--- src/rtl/neuraedge_pe_pkg.sv ---
`default_nettype none
// +--------------------------------------------------------------------------+
// | neuraedge_pe_pkg: state encodings and precision codes for the PE sequencer|
// | Rev 1.0                                                                  |
// +--------------------------------------------------------------------------+
package neuraedge_pe_pkg;

  localparam logic [2:0] ST_OFF     = 3'd0;
  localparam logic [2:0] ST_WAKE    = 3'd1;
  localparam logic [2:0] ST_IDLE    = 3'd2;
  localparam logic [2:0] ST_CLEAR   = 3'd3;
  localparam logic [2:0] ST_STREAM  = 3'd4;
  localparam logic [2:0] ST_FLUSH   = 3'd5;
  localparam logic [2:0] ST_CAPTURE = 3'd6;
  localparam logic [2:0] ST_RESULT  = 3'd7;

  typedef enum logic [2:0] {
    S_OFF     = ST_OFF,
    S_WAKE    = ST_WAKE,
    S_IDLE    = ST_IDLE,
    S_CLEAR   = ST_CLEAR,
    S_STREAM  = ST_STREAM,
    S_FLUSH   = ST_FLUSH,
    S_CAPTURE = ST_CAPTURE,
    S_RESULT  = ST_RESULT
  } seq_state_t;

  typedef enum logic [1:0] {
    PREC_INT8 = 2'd0,
    PREC_INT4 = 2'd1,
    PREC_INT2 = 2'd2,
    PREC_INT1 = 2'd3
  } precision_t;

  function automatic logic is_busy(input seq_state_t s);
    return !(s == S_OFF || s == S_IDLE);
  endfunction

endpackage
`default_nettype wire

--- src/rtl/neuraedge_seq_timer.sv ---
`default_nettype none
// +--------------------------------------------------------------------------+
// | neuraedge_seq_timer: loadable down-counter with zero/last flags          |
// | Rev 1.0                                                                  |
// +--------------------------------------------------------------------------+
import neuraedge_pe_pkg::*;

module neuraedge_seq_timer #(
  parameter int WIDTH = 8
) (
  input  logic             gated_clk,
  input  logic             reset,
  input  logic             load,
  input  logic [WIDTH-1:0] load_value,
  input  logic             dec,
  output logic             zero,
  output logic             last
);

  logic [WIDTH-1:0] count;

  always_ff @(posedge gated_clk or posedge reset) begin
    if (reset) begin
      count <= '0;
    end else if (load) begin
      count <= load_value;
    end else if (dec && count != '0) begin
      count <= count - WIDTH'(1);
    end
  end

  assign zero = (count == '0);
  // High on the cycle whose decrement lands on zero.
  assign last = (count == WIDTH'(1));

endmodule
`default_nettype wire

--- src/rtl/neuraedge_pe_job_sequencer.sv ---
`default_nettype none
// +--------------------------------------------------------------------------+
// | neuraedge_pe_job_sequencer: clear/stream/flush job control for one MAC PE|
// | Optional idle power-down: NEURAEDGE_SEQ_IDLE_PWRDN_EN. Rev 1.0           |
// +--------------------------------------------------------------------------+
import neuraedge_pe_pkg::*;

module neuraedge_pe_job_sequencer #(
  parameter int DATA_WIDTH   = 8,
  parameter int ACCUM_WIDTH  = 32,
  parameter int MAC_LANES    = 1,
  parameter int LEN_W        = 12,
  parameter int WAKE_CYCLES  = 4,
  parameter int IDLE_TIMEOUT = 64
) (
  input  logic                   gated_clk,
  input  logic                   reset,
  input  logic                   job_valid,
  output logic                   job_ready,
  input  logic [LEN_W-1:0]       job_len,
  input  logic [1:0]             job_precision,
  input  logic [MAC_LANES-1:0]   job_lane_mask,
  input  logic                   op_valid,
  output logic                   op_ready,
  input  logic [DATA_WIDTH-1:0]  op_a,
  input  logic [DATA_WIDTH-1:0]  op_b,
  output logic                   res_valid,
  input  logic                   res_ready,
  output logic [ACCUM_WIDTH-1:0] res_data,
  output logic                   pe_enable,
  output logic                   pe_power_gate_enable,
  output logic                   pe_clock_gate_enable,
  output logic                   pe_data_valid,
  output logic                   pe_accum_clear,
  output logic                   pe_accum_enable,
  output logic [DATA_WIDTH-1:0]  pe_data_a,
  output logic [DATA_WIDTH-1:0]  pe_data_b,
  output logic [1:0]             pe_precision_mode,
  output logic [MAC_LANES-1:0]   pe_lane_mask,
  input  logic [ACCUM_WIDTH-1:0] pe_accum_out,
  output logic                   busy
);

  localparam int TIMER_MAX = (WAKE_CYCLES > IDLE_TIMEOUT) ? WAKE_CYCLES : IDLE_TIMEOUT;
  localparam int TIMER_W   = $clog2(TIMER_MAX + 1);

  seq_state_t         state;
  seq_state_t         state_nxt;
  logic [LEN_W-1:0]   remaining;
  logic               stream_q;
  logic               pad_q;
  logic               timer_load;
  logic [TIMER_W-1:0] timer_value;
  logic               timer_dec;
  logic               timer_zero;
  logic               timer_last;

  wire job_fire = job_valid && job_ready;
  wire op_fire  = op_valid && op_ready;
  wire res_fire = res_valid && res_ready;

  neuraedge_seq_timer #(
    .WIDTH (TIMER_W)
  ) u_timer (
    .gated_clk  (gated_clk),
    .reset      (reset),
    .load       (timer_load),
    .load_value (timer_value),
    .dec        (timer_dec),
    .zero       (timer_zero),
    .last       (timer_last)
  );

  always_comb begin
    state_nxt = state;
    case (state)
      S_OFF:     if (job_valid) state_nxt = S_WAKE;
      S_WAKE:    if (timer_last || timer_zero) state_nxt = S_IDLE;
      S_IDLE: begin
        if (job_fire) state_nxt = S_CLEAR;
`ifdef NEURAEDGE_SEQ_IDLE_PWRDN_EN
        else if (timer_last || timer_zero) state_nxt = S_OFF;
`endif
      end
      S_CLEAR:   state_nxt = (remaining == '0) ? S_FLUSH : S_STREAM;
      S_STREAM:  if (op_fire && remaining == LEN_W'(1)) state_nxt = S_FLUSH;
      S_FLUSH:   state_nxt = S_CAPTURE;
      S_CAPTURE: state_nxt = S_RESULT;
      S_RESULT:  if (res_fire) state_nxt = S_IDLE;
      default:   state_nxt = S_OFF;
    endcase
  end

  // One timer serves both the wake settle time and the idle timeout.
  always_comb begin
    timer_load  = 1'b0;
    timer_value = '0;
    timer_dec   = 1'b0;
    if (state == S_OFF && state_nxt == S_WAKE) begin
      timer_load  = 1'b1;
      timer_value = TIMER_W'(WAKE_CYCLES);
    end
    if (state == S_WAKE) timer_dec = 1'b1;
`ifdef NEURAEDGE_SEQ_IDLE_PWRDN_EN
    if (state_nxt == S_IDLE && state != S_IDLE) begin
      timer_load  = 1'b1;
      timer_value = TIMER_W'(IDLE_TIMEOUT);
    end
    if (state == S_IDLE) timer_dec = 1'b1;
`endif
  end

  // Control outputs are decoded from the next state so they line up with it.
  always_ff @(posedge gated_clk or posedge reset) begin
    if (reset) begin
      state                <= S_OFF;
      remaining            <= '0;
      job_ready            <= 1'b0;
      op_ready             <= 1'b0;
      res_valid            <= 1'b0;
      res_data             <= '0;
      pe_enable            <= 1'b0;
      pe_power_gate_enable <= 1'b0;
      pe_clock_gate_enable <= 1'b0;
      pe_accum_clear       <= 1'b0;
      pe_accum_enable      <= 1'b0;
      pe_precision_mode    <= 2'(PREC_INT8);
      pe_lane_mask         <= '0;
      stream_q             <= 1'b0;
      pad_q                <= 1'b0;
      busy                 <= 1'b0;
    end else begin
      state                <= state_nxt;
      job_ready            <= (state_nxt == S_IDLE);
      op_ready             <= (state_nxt == S_STREAM);
      res_valid            <= (state_nxt == S_RESULT);
      pe_enable            <= (state_nxt != S_OFF);
      pe_power_gate_enable <= (state_nxt != S_OFF);
      pe_clock_gate_enable <= (state_nxt != S_OFF);
      pe_accum_clear       <= (state_nxt == S_CLEAR);
      pe_accum_enable      <= (state_nxt == S_STREAM) || (state_nxt == S_FLUSH);
      stream_q             <= (state_nxt == S_STREAM);
      pad_q                <= (state_nxt == S_CLEAR) || (state_nxt == S_FLUSH);
      busy                 <= is_busy(state_nxt);
      if (job_fire) begin
        remaining         <= job_len;
        pe_precision_mode <= job_precision;
        pe_lane_mask      <= job_lane_mask;
      end else if (state == S_STREAM && op_fire) begin
        remaining <= remaining - LEN_W'(1);
      end
      if (state == S_CAPTURE) res_data <= pe_accum_out;
    end
  end

  // CLEAR/FLUSH drive a zero beat; STREAM passes the operand stream straight through.
  assign pe_data_valid = pad_q || (stream_q && op_valid);
  assign pe_data_a     = stream_q ? op_a : '0;
  assign pe_data_b     = stream_q ? op_b : '0;

endmodule
`default_nettype wire
--- config.mk ---
export PLATFORM = asap7
export DESIGN_NAME = neuraedge_pe_job_sequencer
export DESIGN_NICKNAME = d
export VERILOG_FILES = /design/src/rtl/neuraedge_pe_pkg.sv /design/src/rtl/neuraedge_seq_timer.sv /design/src/rtl/neuraedge_pe_job_sequencer.sv
export SDC_FILE = /design/constraint.sdc
export NUM_CORES = 1
export LEC_CHECK = 0
export BUFFER_PORTS_ARGS = -buffer_cell BUFx4_ASAP7_75t_R
export CORE_MARGIN = 1
export CORE_UTILIZATION = 33
export CORNER = TC
export CTS_CLUSTER_SIZE = 25
export DETAILED_ROUTE_END_ITERATION = 10
export PLACE_DENSITY = 0.67
export SLEW_MARGIN = 15
export SYNTH_ARGS = -nofsm -noshare
export SYNTH_HDL_FRONTEND = slang
export SYNTH_HIERARCHICAL = 1
export SYNTH_MINIMUM_KEEP_SIZE = 0
export SYNTH_SLANG_ARGS = --single-unit
--- constraint.sdc ---
# times in ps, capacitances in fF
create_clock -name gated_clk -period 600 [get_ports gated_clk]
set_input_delay 30 -clock gated_clk [delete_from_list [all_inputs] [get_ports gated_clk]]
set_output_delay 30 -clock gated_clk [all_outputs]
set_load 2 [all_outputs]
# Word level (Yosys, flattened, before mapping)
# Cells that the tools add are included.
# word_totals
regBits	65
input_bits	68
elab_cells	68
# op_classes
addsub	2
n_eq_ne	15
n_mux	16
n_reduce_logical	21
# ops
cell	count
$mux W12	2
$pmux W3 S8	1
$eq A3 B3 Y1 const B	7
$mux W3	6
$mux W8	2
$mux W7	2
$eq A12 B1 Y1 const B	1
$eq A3 B2 Y1 const B	4
$logic_not A12 Y1	1
$sub A12 B1 Y12 const B	1
$eq A7 B1 Y1 const B	1
$logic_and A1 B1 Y1	7
$logic_not A7 Y1	1
$reduce_bool A7 Y1	1
$sub A7 B1 Y7 const B	1
$eq A3 B1 Y1 const B	2
$logic_not A3 Y1	2
$logic_or A1 B1 Y1	5
$reduce_bool A2 Y1	2
$mux W1	3
$reduce_bool A3 Y1	1
$logic_not A1 Y1	1

# Logic depth before layout (Yosys ltp)
# Gate-level depths: netlist (run 1).
# depth
ltp_word	8
ltp_mapped	9
mapped_depth_nobuf	8

# By module
# The synthesis (run 1) kept the hierarchy.
# by_module_without_submodules
mod	instances	cells_per_inst	area_per_inst_um2	seq_area_each_um2
neuraedge_pe_job_sequencer	1	301	43.565	21.987
neuraedge_seq_timer	1	47	7.144	2.654

# Least setup slack after synthesis (run 1)
# No wires, ideal clock.
# synth_path
path_type	flip-flop to flip-flop
start	reg u_timer.count[4]
end	reg job_ready
setup_time_ps	24.5
arrival_time_ps	261.8
required_ps	575.5
setup_slack_ps	313.8
stages_incl_launch_ff	9
n_path_buf	2
synth_period_minus_slack_ps	286.2
path_cell_list	DFFASRHQNx1 BUFx3 AND3x1 AND5x1 NOR2x1 AO221x1 AO22x2 BUFx6f NOR3x1
# synth_between
elab_chain_len	5
word_cells_on_any_way	6
# synth_lines
element	line_no	text
start, declared	neuraedge_seq_timer.sv:20	logic [WIDTH-1:0] count;
start signal, assigned	neuraedge_seq_timer.sv:26	count <= load_value;
start signal, assigned	neuraedge_seq_timer.sv:28	count <= count - WIDTH'(1);
$eq A7 B1 Y1	neuraedge_seq_timer.sv:34	assign last = (count == WIDTH'(1));
via timer_last	neuraedge_pe_job_sequencer.sv:56	logic timer_last;
$logic_or A1 B1 Y1	neuraedge_pe_job_sequencer.sv:78	S_WAKE: if (timer_last || timer_zero) state_nxt = S_IDLE;
$mux W3	neuraedge_pe_job_sequencer.sv:78	
$pmux W3 S8	neuraedge_pe_job_sequencer.sv:76	case (state)
via state_nxt[0]	neuraedge_pe_job_sequencer.sv:48	seq_state_t state_nxt;
$eq A3 B2 Y1	neuraedge_pe_job_sequencer.sv:134	job_ready <= (state_nxt == S_IDLE);
end signal, assigned	neuraedge_pe_job_sequencer.sv:134	
end, declared	neuraedge_pe_job_sequencer.sv:19	output logic job_ready,
# The timed path passes the listed nets, and every way through them passes these cells.
# A chain may end at the register's enable or synchronous reset.

# Worst setup path after layout (run 1)
# layout_path
start	reg state[1]
end	reg u_timer.count[2]
# layout_between
elab_chain_len	6
word_cells_on_any_way	22
# layout_lines
element	line_no	text
start, declared	neuraedge_pe_job_sequencer.sv:47	seq_state_t state;
start signal, assigned	neuraedge_pe_job_sequencer.sv:133	state <= state_nxt;
$eq A3 B3 Y1, or another cell as far along	neuraedge_pe_job_sequencer.sv:76	
$pmux W3 S8	neuraedge_pe_job_sequencer.sv:76	
$eq A3 B1 Y1	neuraedge_pe_job_sequencer.sv:99	if (state == S_OFF && state_nxt == S_WAKE) begin
$logic_and A1 B1 Y1 (*)	neuraedge_pe_job_sequencer.sv:99	
$mux W1 (*)	neuraedge_pe_job_sequencer.sv:99	
via timer_load	neuraedge_pe_job_sequencer.sv:52	logic timer_load;
$mux W7 or $reduce_bool A2 Y1 (tied branches)	n/a	
# Mark *: on every way through the listed nets, which the timed path passes. The rest lies on a longest branch.

==> impl_metrics.prom, run 1 <==
# TYPE chip_impl_metric gauge
chip_impl_metric{name="vias_per_cell",unit=""} 5.77
chip_impl_metric{name="cts.path.max_buffers",unit=""} 2
chip_impl_metric{name="global_route_wire_length_before_repair",unit="µm"} 1790
chip_impl_info{name="cts_tree",value="built"} 1
chip_impl_metric{name="fin_crit_sh",unit="%"} 54.9
chip_impl_metric{name="timing.reg2reg.setup_slack",unit="ps"} 271
chip_impl_info{name="timing.critical_path.from_type",value="register"} 1
chip_impl_info{name="r2r_start",value="state[1]"} 1
chip_impl_metric{name="routabilityCongestion",unit=""} 0.567
chip_impl_metric{name="netlist-cell-type-count",unit=""} 40
chip_impl_metric{name="synth_top_cell_area_share",unit="%"} 48.6
chip_impl_info{name="rsz0062_at_grt",value="false"} 1
chip_impl_metric{name="layout-area-overhead-vs-synth",unit="%"} 42.0
chip_impl_metric{name="detail-route-antenna-nets",unit=""} 0
chip_impl_metric{name="final_core_util",unit="%"} 47.9
chip_impl_info{name="synth.top_cells.by_count",value="65 x DFFASRHQNx1, 56 x INVx1, 38 x OA21x2"} 1
chip_impl_metric{name="fmax",unit="MHz"} 3040
chip_impl_metric{name="report.final.setup_viol",unit=""} 0
chip_impl_metric{name="rr_worst_depth",unit=""} 4
chip_impl_info{name="crit_type",value="register to register"} 1
chip_impl_metric{name="place.detailed.instances",unit=""} 612
chip_impl_metric{name="antenna_cells_inserted",unit=""} 0
chip_impl_metric{name="floorplan.die.height",unit="µm"} 14.4
chip_impl_info{name="startpoint",value="state[1]"} 1
chip_impl_metric{name="maximum_fanout_along_the_worst_path",unit=""} 13
chip_impl_metric{name="stdcell_count",unit=""} 666
chip_impl_metric{name="fp.dieArea",unit="µm²"} 207
chip_impl_info{name="cpMaxStageDelayCell",value="DFFASRHQNx1"} 1
chip_impl_metric{name="tritoncts.num_buffers",unit=""} 9
chip_impl_metric{name="slew_viol_final",unit=""} 0
chip_impl_metric{name="routedWlPerCell",unit="µm"} 1.65
chip_impl_metric{name="synth.avg_cell_area",unit="µm²"} 0.146
chip_impl_info{name="netlist_top_cells_area",value="DFFASRHQNx1 49%, OA21x2 7.6%, NAND2x1 5.9%, INVx1 4.8%, AND2x2 3.8%"} 1
chip_impl_metric{name="total_leakage_power",unit="µW"} 0.0537
chip_impl_info{name="min-delay-start",value="job_len[3]"} 1
chip_impl_metric{name="layout.nets",unit=""} 639
chip_impl_metric{name="via_count",unit=""} 3846
chip_impl_metric{name="yosys_synthesis_warning_count",unit=""} 33
chip_impl_metric{name="portBuffers",unit=""} 128
chip_impl_metric{name="required",unit="ps"} 660
chip_impl_metric{name="post-route-drc-count",unit=""} 0
chip_impl_metric{name="final_period_minus_worst_setup_slack",unit="ps"} 329
chip_impl_metric{name="number_of_synthesized_register_bits",unit=""} 65
chip_impl_metric{name="io-pin-count",unit=""} 129
chip_impl_metric{name="layout-drive-gt1-share",unit="%"} 46.9
chip_impl_metric{name="rows",unit=""} 45
chip_impl_metric{name="place.detailed.hpwl",unit="µm"} 818
chip_impl_metric{name="maximum_number_of_pins_on_one_net_before_global_route_repair",unit=""} 65
chip_impl_metric{name="grt_overflow_total",unit=""} 0
chip_impl_metric{name="sequential_element_share_of_the_synthesized_area",unit="%"} 48.6
chip_impl_metric{name="cts_h_tree_depth",unit=""} 3
chip_impl_metric{name="insertion_delay",unit="ps"} 63
chip_impl_info{name="synth.most_common_cell",value="DFFASRHQNx1"} 1
chip_impl_metric{name="numClockSinks",unit=""} 65
chip_impl_metric{name="post_cts.repair.setup_buffers",unit=""} 0
chip_impl_metric{name="drt_pass1_iterations",unit=""} 2
chip_impl_metric{name="clock_input_transition_at_the_sequential_cells_of_the_worst_setup_and_hold_paths",unit="ps"} 21
chip_impl_metric{name="cts_resized",unit=""} 0
chip_impl_metric{name="timing.critical_path.arrival",unit="ps"} 389
chip_impl_metric{name="finalClockSkew",unit="ps"} 3.74
chip_impl_info{name="hold_class",value="input port to register"} 1
chip_impl_metric{name="synth_area",unit="µm²"} 50.7
chip_impl_info{name="timing.rr.end",value="u_timer/count[2]"} 1
chip_impl_metric{name="crit_buf_inv",unit=""} 1
chip_impl_metric{name="critical-path-max-stage-delay",unit="ps"} 100
chip_impl_metric{name="post_synth_inst_count",unit=""} 348
chip_impl_info{name="worst_setup_path_end_kind",value="register"} 1
chip_impl_metric{name="worst_slew_margin_rel",unit="%"} 38.2
chip_impl_metric{name="asyncSetResetFlopFracSynth",unit="%"} 100
chip_impl_metric{name="start_util",unit="%"} 33.8
chip_impl_metric{name="timing_worst_slew_pin_value",unit="ps"} 198
chip_impl_info{name="hold-path-endpoint",value="remaining[3]"} 1
chip_impl_metric{name="hold_depth",unit=""} 3
chip_impl_metric{name="fin_tns_setup",unit="ps"} 0
chip_impl_info{name="synthDominantAreaCellType",value="DFFASRHQNx1"} 1
chip_impl_metric{name="design.core.area",unit="µm²"} 150
chip_impl_info{name="crit_chain",value="AND4x1, INVx1, AND5x1, AO222x2"} 1
chip_impl_info{name="critPathTopFamily",value="simple AND/OR/NAND/NOR gates"} 1
chip_impl_metric{name="powerDensity",unit="mW/mm²"} 10500
chip_impl_metric{name="power.total",unit="µW"} 758
chip_impl_info{name="outcome",value="complete, no violations"} 1
chip_impl_info{name="cts.root.buffer_cell",value="BUFx4"} 1
chip_impl_metric{name="post_cts_hold_fix_bufs",unit=""} 38
chip_impl_info{name="synth_ff_type",value="DFFASRHQNx1"} 1
chip_impl_metric{name="grt_resource_usage_total",unit="%"} 6.71
chip_impl_metric{name="die_w",unit="µm"} 14.4
chip_impl_metric{name="vdd.ir_drop.worst",unit="µV"} 2150
chip_impl_metric{name="finalHoldViolCount",unit=""} 0
chip_impl_metric{name="number_of_global_route_vias_before_repair",unit=""} 3648
chip_impl_metric{name="max_cap_violations",unit=""} 0
chip_impl_metric{name="drt_iter0_drc",unit=""} 96
chip_impl_metric{name="hold_slack",unit="ps"} 6.63
chip_impl_metric{name="wirelength",unit="µm"} 1100
==> logic make-up (layout without fill, tap and decap cells) <==
kind of cell	after synthesis	count (layout)	synth area share [%]
and+or+nand+nor	112	112	21.7
AOI/OAI and AO/OA	74	74	16.2
buffers and inverters	82	242	9.37
other	3	71	0.259
DFF	65	65	48.6
xor gates and xnor gates	12	12	3.88
==> state kept, by name (all words and copies together), names as in the netlist <==
signal / cells
state: 3
pe_precision_mode: 2
pe_accum_enable: 1
pe_lane_mask: 1
remaining: 12
stream_q: 1
res_valid: 1
job_ready: 1
res_data: 32
busy: 1
pe_accum_clear: 1
pad_q: 1
u_timer/count: 7
pe_clock_gate_enable: 1
==> layer usage <==
metal / global-route usage (%) / vias to the layer above / routed length (µm)
M7: 0 / - / 0
M1: - / 1498 / -
M5: 2.53 / 0 / 60
M3: 12.3 / 240 / 498
M2: 15.3 / 2040 / 428
M6: 0 / 0 / 0
M4: 3.01 / 68 / 114
==> power breakdown <==
| part | switching, µW | leakage (µW) | internal (µW) |
|---|---|---|---|
| combinational | 169 | 0.0396 | 213 |
| clock | 46.3 | 0.00223 | 49.0 |
| sequential | 58.8 | 0.0119 | 222 |
==> cell usage in the layout, fill, tap and decap left out, drive strengths merged, types with 3 or more instances in the layout <==
master and instances:
AOI211 4, XNOR2 12, AND3 21, AND2 23, AO21 18, BUF 181, AO221 3, INV 61
OAI21 3, AND5 9, TIEHI 65, OA21 38, NOR2 8, TIELO 6, DFFASRHQN 65, NAND2 35
AND4 7
==> worst max-delay path by stage <==
stage,to,cells past startpoint
6_report,u_timer/count[2],4
5_1_grt,u_timer/count[2],4
3_5_place_dp,u_timer/count[2],4
2_1_floorplan,job_ready,8
4_1_cts,u_timer/count[2],4
3_3_place_gp,u_timer/count[2],4
==> metrics by stage <==
stage | instance area, µm² | setup WS (ps)
floorplan | 53.7 | 314
global placement | 67.4 | 284
detailed placement | 67.4 | 278
CTS | 72.0 | 275
global route | 72.0 | 263
finish | 72.0 | 271
==> worst reg2reg max path, stage by stage, from the launching register on <==
cell and delay (ps):
DFFASRHQNx1 100, AND4x1 90, INVx1 51, AND5x1 43, AO222x2 43
==> layout make-up <==
type	instances	area (µm²)
timing repair buffer	168	16.0
sequential	65	24.6
tap	90	2.62
inverter	58	2.61
tie	71	3.11
clock buffer	13	1.55
fill	726	78.3
clock inverter	3	0.262
multi-input combinational	198	21.2
(Power assumes the default switching activity.)
==> run 2: changes to the inputs <==
--- a/config.mk
+++ b/config.mk
@@ -11,7 +11,7 @@
 export CORNER = TC
 export CTS_CLUSTER_SIZE = 25
 export DETAILED_ROUTE_END_ITERATION = 10
-export PLACE_DENSITY = 0.67
+export PLACE_DENSITY = 0.69
 export SLEW_MARGIN = 15
 export SYNTH_ARGS = -nofsm -noshare
 export SYNTH_HDL_FRONTEND = slang
==> constraint.sdc (replaced) <==
# times in ps, capacitances in fF
create_clock -name gated_clk -period 268 [get_ports gated_clk]
set_input_delay 13.4 -clock gated_clk [delete_from_list [all_inputs] [get_ports gated_clk]]
set_output_delay 13.4 -clock gated_clk [all_outputs]
set_load 2 [all_outputs]
==> run 2 against run 1 <==
Net effect: fmax is 25% higher; cell count is 11% higher; clock skew is 0.48 ps higher; count of clock-buffer cells in the layout is 2 lower; clock power is 110% higher; first-iteration DRC count stayed put; routed wire length is 6.1% higher; sequential share of layout area is 2.7 points lower; non-clock buffer count is 75 higher; core utilization is 4.1 points higher.
==> impl_metrics.prom, run 2 (synthesis gave the netlist of run 1 again) <==
# TYPE chip_impl_metric gauge
chip_impl_metric{name="number_of_global_route_vias_before_repair",unit=""} 4072
chip_impl_metric{name="worst_slew_margin_rel",unit="%"} 59.9
chip_impl_metric{name="portBuffers",unit=""} 128
chip_impl_metric{name="via_count",unit=""} 4168
chip_impl_metric{name="insertion_delay",unit="ps"} 63
chip_impl_metric{name="numClockSinks",unit=""} 65
chip_impl_metric{name="power.net_switching",unit="µW"} 642
chip_impl_metric{name="final_core_util",unit="%"} 52.0
chip_impl_info{name="cpMaxStageDelayCell",value="DFFASRHQNx1"} 1
chip_impl_info{name="cts_tree",value="built"} 1
chip_impl_metric{name="cts.path.max_buffers",unit=""} 2
chip_impl_metric{name="vdd.ir_drop.worst",unit="µV"} 6430
chip_impl_metric{name="grt_resource_usage_total",unit="%"} 7.26
chip_impl_info{name="cts.root.buffer_cell",value="BUFx4"} 1
chip_impl_metric{name="powerDensity",unit="mW/mm²"} 22600
chip_impl_metric{name="seq_power_share",unit="%"} 33.7
chip_impl_metric{name="drt_pass1_iterations",unit=""} 4
chip_impl_metric{name="finalClockSkew",unit="ps"} 4.21
chip_impl_metric{name="fp.dieArea",unit="µm²"} 207
chip_impl_metric{name="rows",unit=""} 45
chip_impl_info{name="registers.top_by_ff_count",value="res_data"} 1
chip_impl_metric{name="total_leakage_power",unit="µW"} 0.0608
chip_impl_metric{name="maximum_number_of_pins_on_one_net_before_global_route_repair",unit=""} 59
chip_impl_info{name="rsz0062_at_grt",value="true"} 1
chip_impl_metric{name="grt_overflow_total",unit=""} 0
chip_impl_metric{name="wl_m2",unit="µm"} 452
chip_impl_metric{name="post-route-drc-count",unit=""} 0
chip_impl_metric{name="dpl_cell_area",unit="µm²"} 69.8
chip_impl_info{name="hold_class",value="input port to register"} 1
chip_impl_metric{name="io-pin-count",unit=""} 129
chip_impl_metric{name="finalHoldViolCount",unit=""} 0
chip_impl_metric{name="global_route_wire_length_before_repair",unit="µm"} 1960
chip_impl_metric{name="m4_usage",unit="%"} 2.44
chip_impl_info{name="largest_registers",value="res_data: 32 flops, remaining: 12 flops, u_timer/count: 7 flops"} 1
chip_impl_metric{name="layout-area-overhead-vs-synth",unit="%"} 54.1
chip_impl_metric{name="detail-route-antenna-nets",unit=""} 0
chip_impl_metric{name="cts_h_tree_depth",unit=""} 3
chip_impl_metric{name="vias_per_cell",unit=""} 5.62
chip_impl_metric{name="cts_resized",unit=""} 0
chip_impl_metric{name="m3_length",unit="µm"} 549
chip_impl_metric{name="layout.nets",unit=""} 714
chip_impl_metric{name="pwr-share-comb",unit="%"} 54.8
chip_impl_metric{name="tritoncts.num_buffers",unit=""} 9
chip_impl_metric{name="timing.critical_path.arrival",unit="ps"} 312
chip_impl_metric{name="design.core.area",unit="µm²"} 150
chip_impl_info{name="layout.cells.most_common",value="BUFx4"} 1
chip_impl_metric{name="slew_viol_final",unit=""} 0
chip_impl_metric{name="stdcell_area",unit="µm²"} 78.1
chip_impl_info{name="most-common-layout-cells",value="137 x BUFx4, 90 x BUFx2, 65 x DFFASRHQNx1, 65 x TIEHIx1, 54 x INVx1"} 1
chip_impl_metric{name="routedWlPerCell",unit="µm"} 1.58
chip_impl_metric{name="layout-drive-gt1-share",unit="%"} 53.5
chip_impl_info{name="grt-busiest-layer",value="M2"} 1
chip_impl_metric{name="switching_share",unit="%"} 36.4
chip_impl_metric{name="pwr-share-clk",unit="%"} 11.4
chip_impl_metric{name="routabilityCongestion",unit=""} 0.556
chip_impl_metric{name="required",unit="ps"} 317
chip_impl_info{name="crit_type",value="register to register"} 1
chip_impl_metric{name="maximum_fanout_along_the_worst_path",unit=""} 4
chip_impl_info{name="outcome",value="complete, no violations"} 1
chip_impl_metric{name="report.final.setup_viol",unit=""} 0
chip_impl_metric{name="place.detailed.hpwl",unit="µm"} 852
chip_impl_metric{name="timing_worst_slew_pin_value",unit="ps"} 128
chip_impl_info{name="worst_setup_path_end_kind",value="register"} 1
chip_impl_metric{name="grtUsagem3",unit="%"} 13.9
chip_impl_info{name="timing.critical_path.from_type",value="register"} 1
chip_impl_info{name="crit_chain",value="AND4x2, NAND2x2, INVx2, OAI21x1, AO21x1, OA21x2, XNOR2x2, AND2x4"} 1
chip_impl_metric{name="max_cap_violations",unit=""} 0
chip_impl_metric{name="die_w",unit="µm"} 14.4
chip_impl_metric{name="drt_iter0_drc",unit=""} 96
chip_impl_metric{name="antenna_cells_inserted",unit=""} 0
chip_impl_metric{name="clock_input_transition_at_the_sequential_cells_of_the_worst_setup_and_hold_paths",unit="ps"} 23
chip_impl_metric{name="floorplan.die.height",unit="µm"} 14.4
chip_impl_metric{name="fmax",unit="MHz"} 3800
chip_impl_metric{name="wirelength",unit="µm"} 1170
chip_impl_metric{name="start_util",unit="%"} 33.8
chip_impl_metric{name="detailroute.wirelength.m4",unit="µm"} 99
chip_impl_metric{name="largest_reg_flops",unit=""} 32
chip_impl_metric{name="final_period_minus_worst_setup_slack",unit="ps"} 263
chip_impl_metric{name="global_routing_usage_on_m2",unit="%"} 16.2
chip_impl_metric{name="critical-path-max-stage-delay",unit="ps"} 69
chip_impl_metric{name="fin_crit_sh",unit="%"} 98.2
chip_impl_metric{name="internal_power",unit="µW"} 1120
[run 2: final timing paths]
path / start / to / slack, ps / cells past startpoint
max: u_timer/count[0] / pad_q / 5 / 8
max reg2reg: u_timer/count[0] / pad_q / 5 / 8
max in group asynchronous: reset / res_data[13] / 210 / 5
min in group asynchronous: reset / pe_precision_mode[1] / 10 / 5
min reg2reg: res_data[24] / res_data[24] / 70 / 2
min: res_ready / res_valid / 6 / 4
[run 2: final cells by class]
type	count	area [µm²]
Clock buffer	11	1.20
Tie cell	71	3.11
Sequential cell	65	24.6
Fill cell	751	72.1
Tap cell	90	2.62
Timing Repair Buffer	243	22.0
Clock inverter	5	0.467
Inverter	58	2.62
Multi-Input combinational cell	198	21.5
[run 2: worst max-delay path, delay by kind of cell (launching register included)]
family                 cells  cell delay [ps]
flip-flops                 1               69
AO/OA/AOI/OAI              3               54
buffers and inverters      1               12
AND/OR/NAND/NOR            3               81
XOR/XNOR                   1               32
[run 2: power groups by stage]
stage	registers [µW]	clock network, µW	logic (µW)
3_5_place_dp	604	0	942
4_1_cts	596	208	967
3_3_place_gp	601	0	931
2_1_floorplan	602	0	667
6_report	595	202	968
5_1_grt	604	216	1020
[run 2: what timing repair did]
action,4_1_cts,5_1_grt
hold buffers,88,1
setup endpoints to repair,0,3
endpoints found under the hold margin,114,4
setup buffers,0,2
[run 2: stage by stage]
stage / power (µW) / hold slack (ps) / TNS, ps / setup slack [ps] / std cells
after CTS: 1770 / 1.09 / 0 / 2.06 / 738
final: 1770 / 5.69 / 0 / 4.91 / 741
after floorplan: 1270 / 6.98 / -10.9 / -5.24 / 416
after global placement: 1530 / 37.3 / 0 / 7.92 / 634
after detailed placement: 1550 / 37.6 / 0 / 5.08 / 634
after global routing: 1840 / 0.780 / -1.52 / -1.52 / 741
[run 2: metal layers]
layer	vias to the layer above	share of wire, %
M1	1647	-
M2	2212	39
M3	237	47
M4	72	8.5
M5	0	5.7
M6	0	0
M7	-	0
==> run 3: changes to the inputs <==
--- a/config.mk
+++ b/config.mk
@@ -11,7 +11,7 @@
 export CORNER = TC
 export CTS_CLUSTER_SIZE = 25
 export DETAILED_ROUTE_END_ITERATION = 10
-export PLACE_DENSITY = 0.69
+export PLACE_DENSITY = 0.57
 export SLEW_MARGIN = 15
 export SYNTH_ARGS = -nofsm -noshare
 export SYNTH_HDL_FRONTEND = slang
==> run 3 against run 2 <==
Net effect: sequential power is 0.8% lower; clock power is 6% higher; critical path depth stayed put; core utilization is 0.11 points higher; fmax is 0.76% higher; hold slack worse by 3.5 ps; power is 0.98% higher; flip-flop and latch count stayed put; worst setup slack better by 2.0 ps.
==> impl_metrics.prom, run 3 (synthesis gave the netlist of run 1 again) <==
# TYPE chip_impl_metric gauge
chip_impl_metric{name="finalHoldViolCount",unit=""} 0
chip_impl_metric{name="post-route-drc-count",unit=""} 0
chip_impl_metric{name="detail-route-antenna-nets",unit=""} 0
chip_impl_metric{name="maximum_number_of_pins_on_one_net_before_global_route_repair",unit=""} 45
chip_impl_metric{name="fmax",unit="MHz"} 3830
chip_impl_metric{name="dpl_cell_area",unit="µm²"} 70.0
chip_impl_metric{name="hold_slack",unit="ps"} 2.19
chip_impl_metric{name="powerDensity",unit="mW/mm²"} 22800
chip_impl_info{name="outcome",value="complete, no violations"} 1
chip_impl_metric{name="start_util",unit="%"} 33.8
chip_impl_metric{name="cts.path.max_buffers",unit=""} 2
chip_impl_metric{name="final_period_minus_worst_setup_slack",unit="ps"} 261
chip_impl_metric{name="via_count",unit=""} 4118
chip_impl_info{name="largest_registers",value="res_data: 32 flops, remaining: 12 flops, u_timer/count: 7 flops"} 1
chip_impl_info{name="crit_chain",value="AND4x2, NAND2x2, INVx2, OAI21x1, AO21x1, OA21x2, XNOR2x2, AND2x4"} 1
chip_impl_info{name="critPathTopFamily",value="simple AND/OR/NAND/NOR gates"} 1
chip_impl_info{name="layout.cells.most_common",value="BUFx4"} 1
chip_impl_info{name="cts.root.buffer_cell",value="BUFx4"} 1
chip_impl_metric{name="timing.critical_path.arrival",unit="ps"} 307
chip_impl_metric{name="routedWlPerCell",unit="µm"} 1.56
chip_impl_metric{name="tritoncts.num_buffers",unit=""} 9
chip_impl_metric{name="vias_per_cell",unit=""} 5.56
chip_impl_metric{name="clock_input_transition_at_the_sequential_cells_of_the_worst_setup_and_hold_paths",unit="ps"} 23
chip_impl_metric{name="layout-area-overhead-vs-synth",unit="%"} 54.4
chip_impl_metric{name="layout.nets",unit=""} 713
chip_impl_info{name="most-common-layout-cells",value="137 x BUFx4, 87 x BUFx2, 65 x DFFASRHQNx1, 65 x TIEHIx1, 54 x INVx1"} 1
chip_impl_metric{name="power.total",unit="µW"} 1780
chip_impl_metric{name="global_route_wire_length_before_repair",unit="µm"} 1900
chip_impl_metric{name="drt_iter0_drc",unit=""} 68
chip_impl_metric{name="antenna_cells_inserted",unit=""} 0
chip_impl_info{name="crit_type",value="register to register"} 1
chip_impl_metric{name="total_leakage_power",unit="µW"} 0.0612
chip_impl_metric{name="rows",unit=""} 45
chip_impl_metric{name="numClockSinks",unit=""} 65
chip_impl_metric{name="max_cap_violations",unit=""} 0
chip_impl_metric{name="grt_overflow_total",unit=""} 0
chip_impl_metric{name="finalClockSkew",unit="ps"} 3.94
chip_impl_metric{name="final_core_util",unit="%"} 52.1
chip_impl_info{name="hold_class",value="input port to async pin"} 1
chip_impl_metric{name="fp.dieArea",unit="µm²"} 207
chip_impl_metric{name="wirelength",unit="µm"} 1150
chip_impl_info{name="rsz0062_at_grt",value="true"} 1
chip_impl_metric{name="grt_resource_usage_total",unit="%"} 7.02
chip_impl_metric{name="vdd.ir_drop.worst",unit="µV"} 5880
chip_impl_metric{name="critical-path-max-stage-delay",unit="ps"} 66
chip_impl_metric{name="fin_crit_sh",unit="%"} 97.4
chip_impl_metric{name="insertion_delay",unit="ps"} 62
chip_impl_info{name="cts_tree",value="built"} 1
chip_impl_metric{name="design.core.area",unit="µm²"} 150
chip_impl_metric{name="cts_h_tree_depth",unit=""} 3
chip_impl_metric{name="io-pin-count",unit=""} 129
chip_impl_metric{name="largest_reg_flops",unit=""} 32
chip_impl_metric{name="floorplan.die.height",unit="µm"} 14.4
chip_impl_info{name="timing.critical_path.from_type",value="register"} 1
chip_impl_metric{name="number_of_global_route_vias_before_repair",unit=""} 4111
chip_impl_metric{name="drt_pass1_iterations",unit=""} 4
chip_impl_info{name="worst_setup_path_end_kind",value="register"} 1
chip_impl_metric{name="stdcell_count",unit=""} 740
chip_impl_metric{name="place.detailed.instances",unit=""} 636
chip_impl_metric{name="crit_buf_inv",unit=""} 1
chip_impl_metric{name="routabilityCongestion",unit=""} 0.543
chip_impl_info{name="cpMaxStageDelayCell",value="DFFASRHQNx1"} 1
chip_impl_metric{name="stdcell_area",unit="µm²"} 78.3
chip_impl_metric{name="die_w",unit="µm"} 14.4
chip_impl_metric{name="slew_viol_final",unit=""} 0
chip_impl_info{name="registers.top_by_ff_count",value="res_data"} 1
chip_impl_metric{name="portBuffers",unit=""} 128
chip_impl_metric{name="report.final.setup_viol",unit=""} 0
chip_impl_metric{name="timing_worst_slew_pin_value",unit="ps"} 123
chip_impl_metric{name="layout-drive-gt1-share",unit="%"} 53.4
chip_impl_metric{name="required",unit="ps"} 314
chip_impl_metric{name="maximum_fanout_along_the_worst_path",unit=""} 4
chip_impl_metric{name="place.detailed.hpwl",unit="µm"} 842
chip_impl_metric{name="worst_slew_margin_rel",unit="%"} 61.5
## run 3: cell types whose count changed in the layout (fill, tap and decap cells not counted), sizes merged
cell  delta
BUF      -1
## run 3: stage by stage
stage	TNS [ps]	setup slack (ps)
global placement	0	7.05
floorplan	-10.9	-5.24
CTS	0	0.0491
global route	-0.575	-0.531
detailed placement	0	5.36
finish	0	6.89
## run 3: routing by layer
layer / GRT usage (%) / part of all wire [%] / wire, µm
M2: 15.4 / 40 / 460
M3: 13.6 / 46 / 534
M4: 2.10 / 6.7 / 77
M5: 3.40 / 6.7 / 77
M6: 0 / 0 / 0
M7: 0 / 0 / 0
## run 3: final cells by class
class	count	area [µm²]
Clock buffer	11	1.33
Clock inverter	5	0.437
Fill cell	792	72.0
Inverter	58	2.62
Multi-Input combinational cell	198	21.5
Sequential cell	65	24.6
Tap cell	90	2.62
Tie cell	71	3.11
Timing Repair Buffer	242	22.1
## run 3: repair_timing
item / in CTS / in global routing
endpoints found under the setup margin: 0 / 11
setup buffers: 0 / 1
hold buffers: 87 / 0
resized for setup: 0 / 2
hold endpoints to repair: 70 / 0
## run 3: final timing paths
check	startpoint	end	slack [ps]	cells past startpoint
max reg2reg	u_timer/count[0]	pad_q	7	8
min in group gated_clk	job_len[7]	remaining[7]	5	4
min	reset	u_timer/count[5]	2	4
max	u_timer/count[0]	pad_q	7	8
max in group asynchronous	reset	res_data[5]	181	5
min reg2reg	res_data[10]	res_data[10]	70	2
## run 3: power breakdown
group          internal [µW]  switching, µW  leakage [µW]  total (µW)
clock                    101            114       0.00220         214
combinational            545            433        0.0472         978
sequential               496           93.7        0.0119         590
total                   1140            640        0.0612        1780
## run 3: worst reg2reg max path: stages, from the launching register on
cell and delay (ps):
DFFASRHQNx1 66, AND4x2 47, NAND2x2 16, INVx2 12, OAI21x1 10, AO21x1 21, OA21x2 23, XNOR2x2 32
AND2x4 18
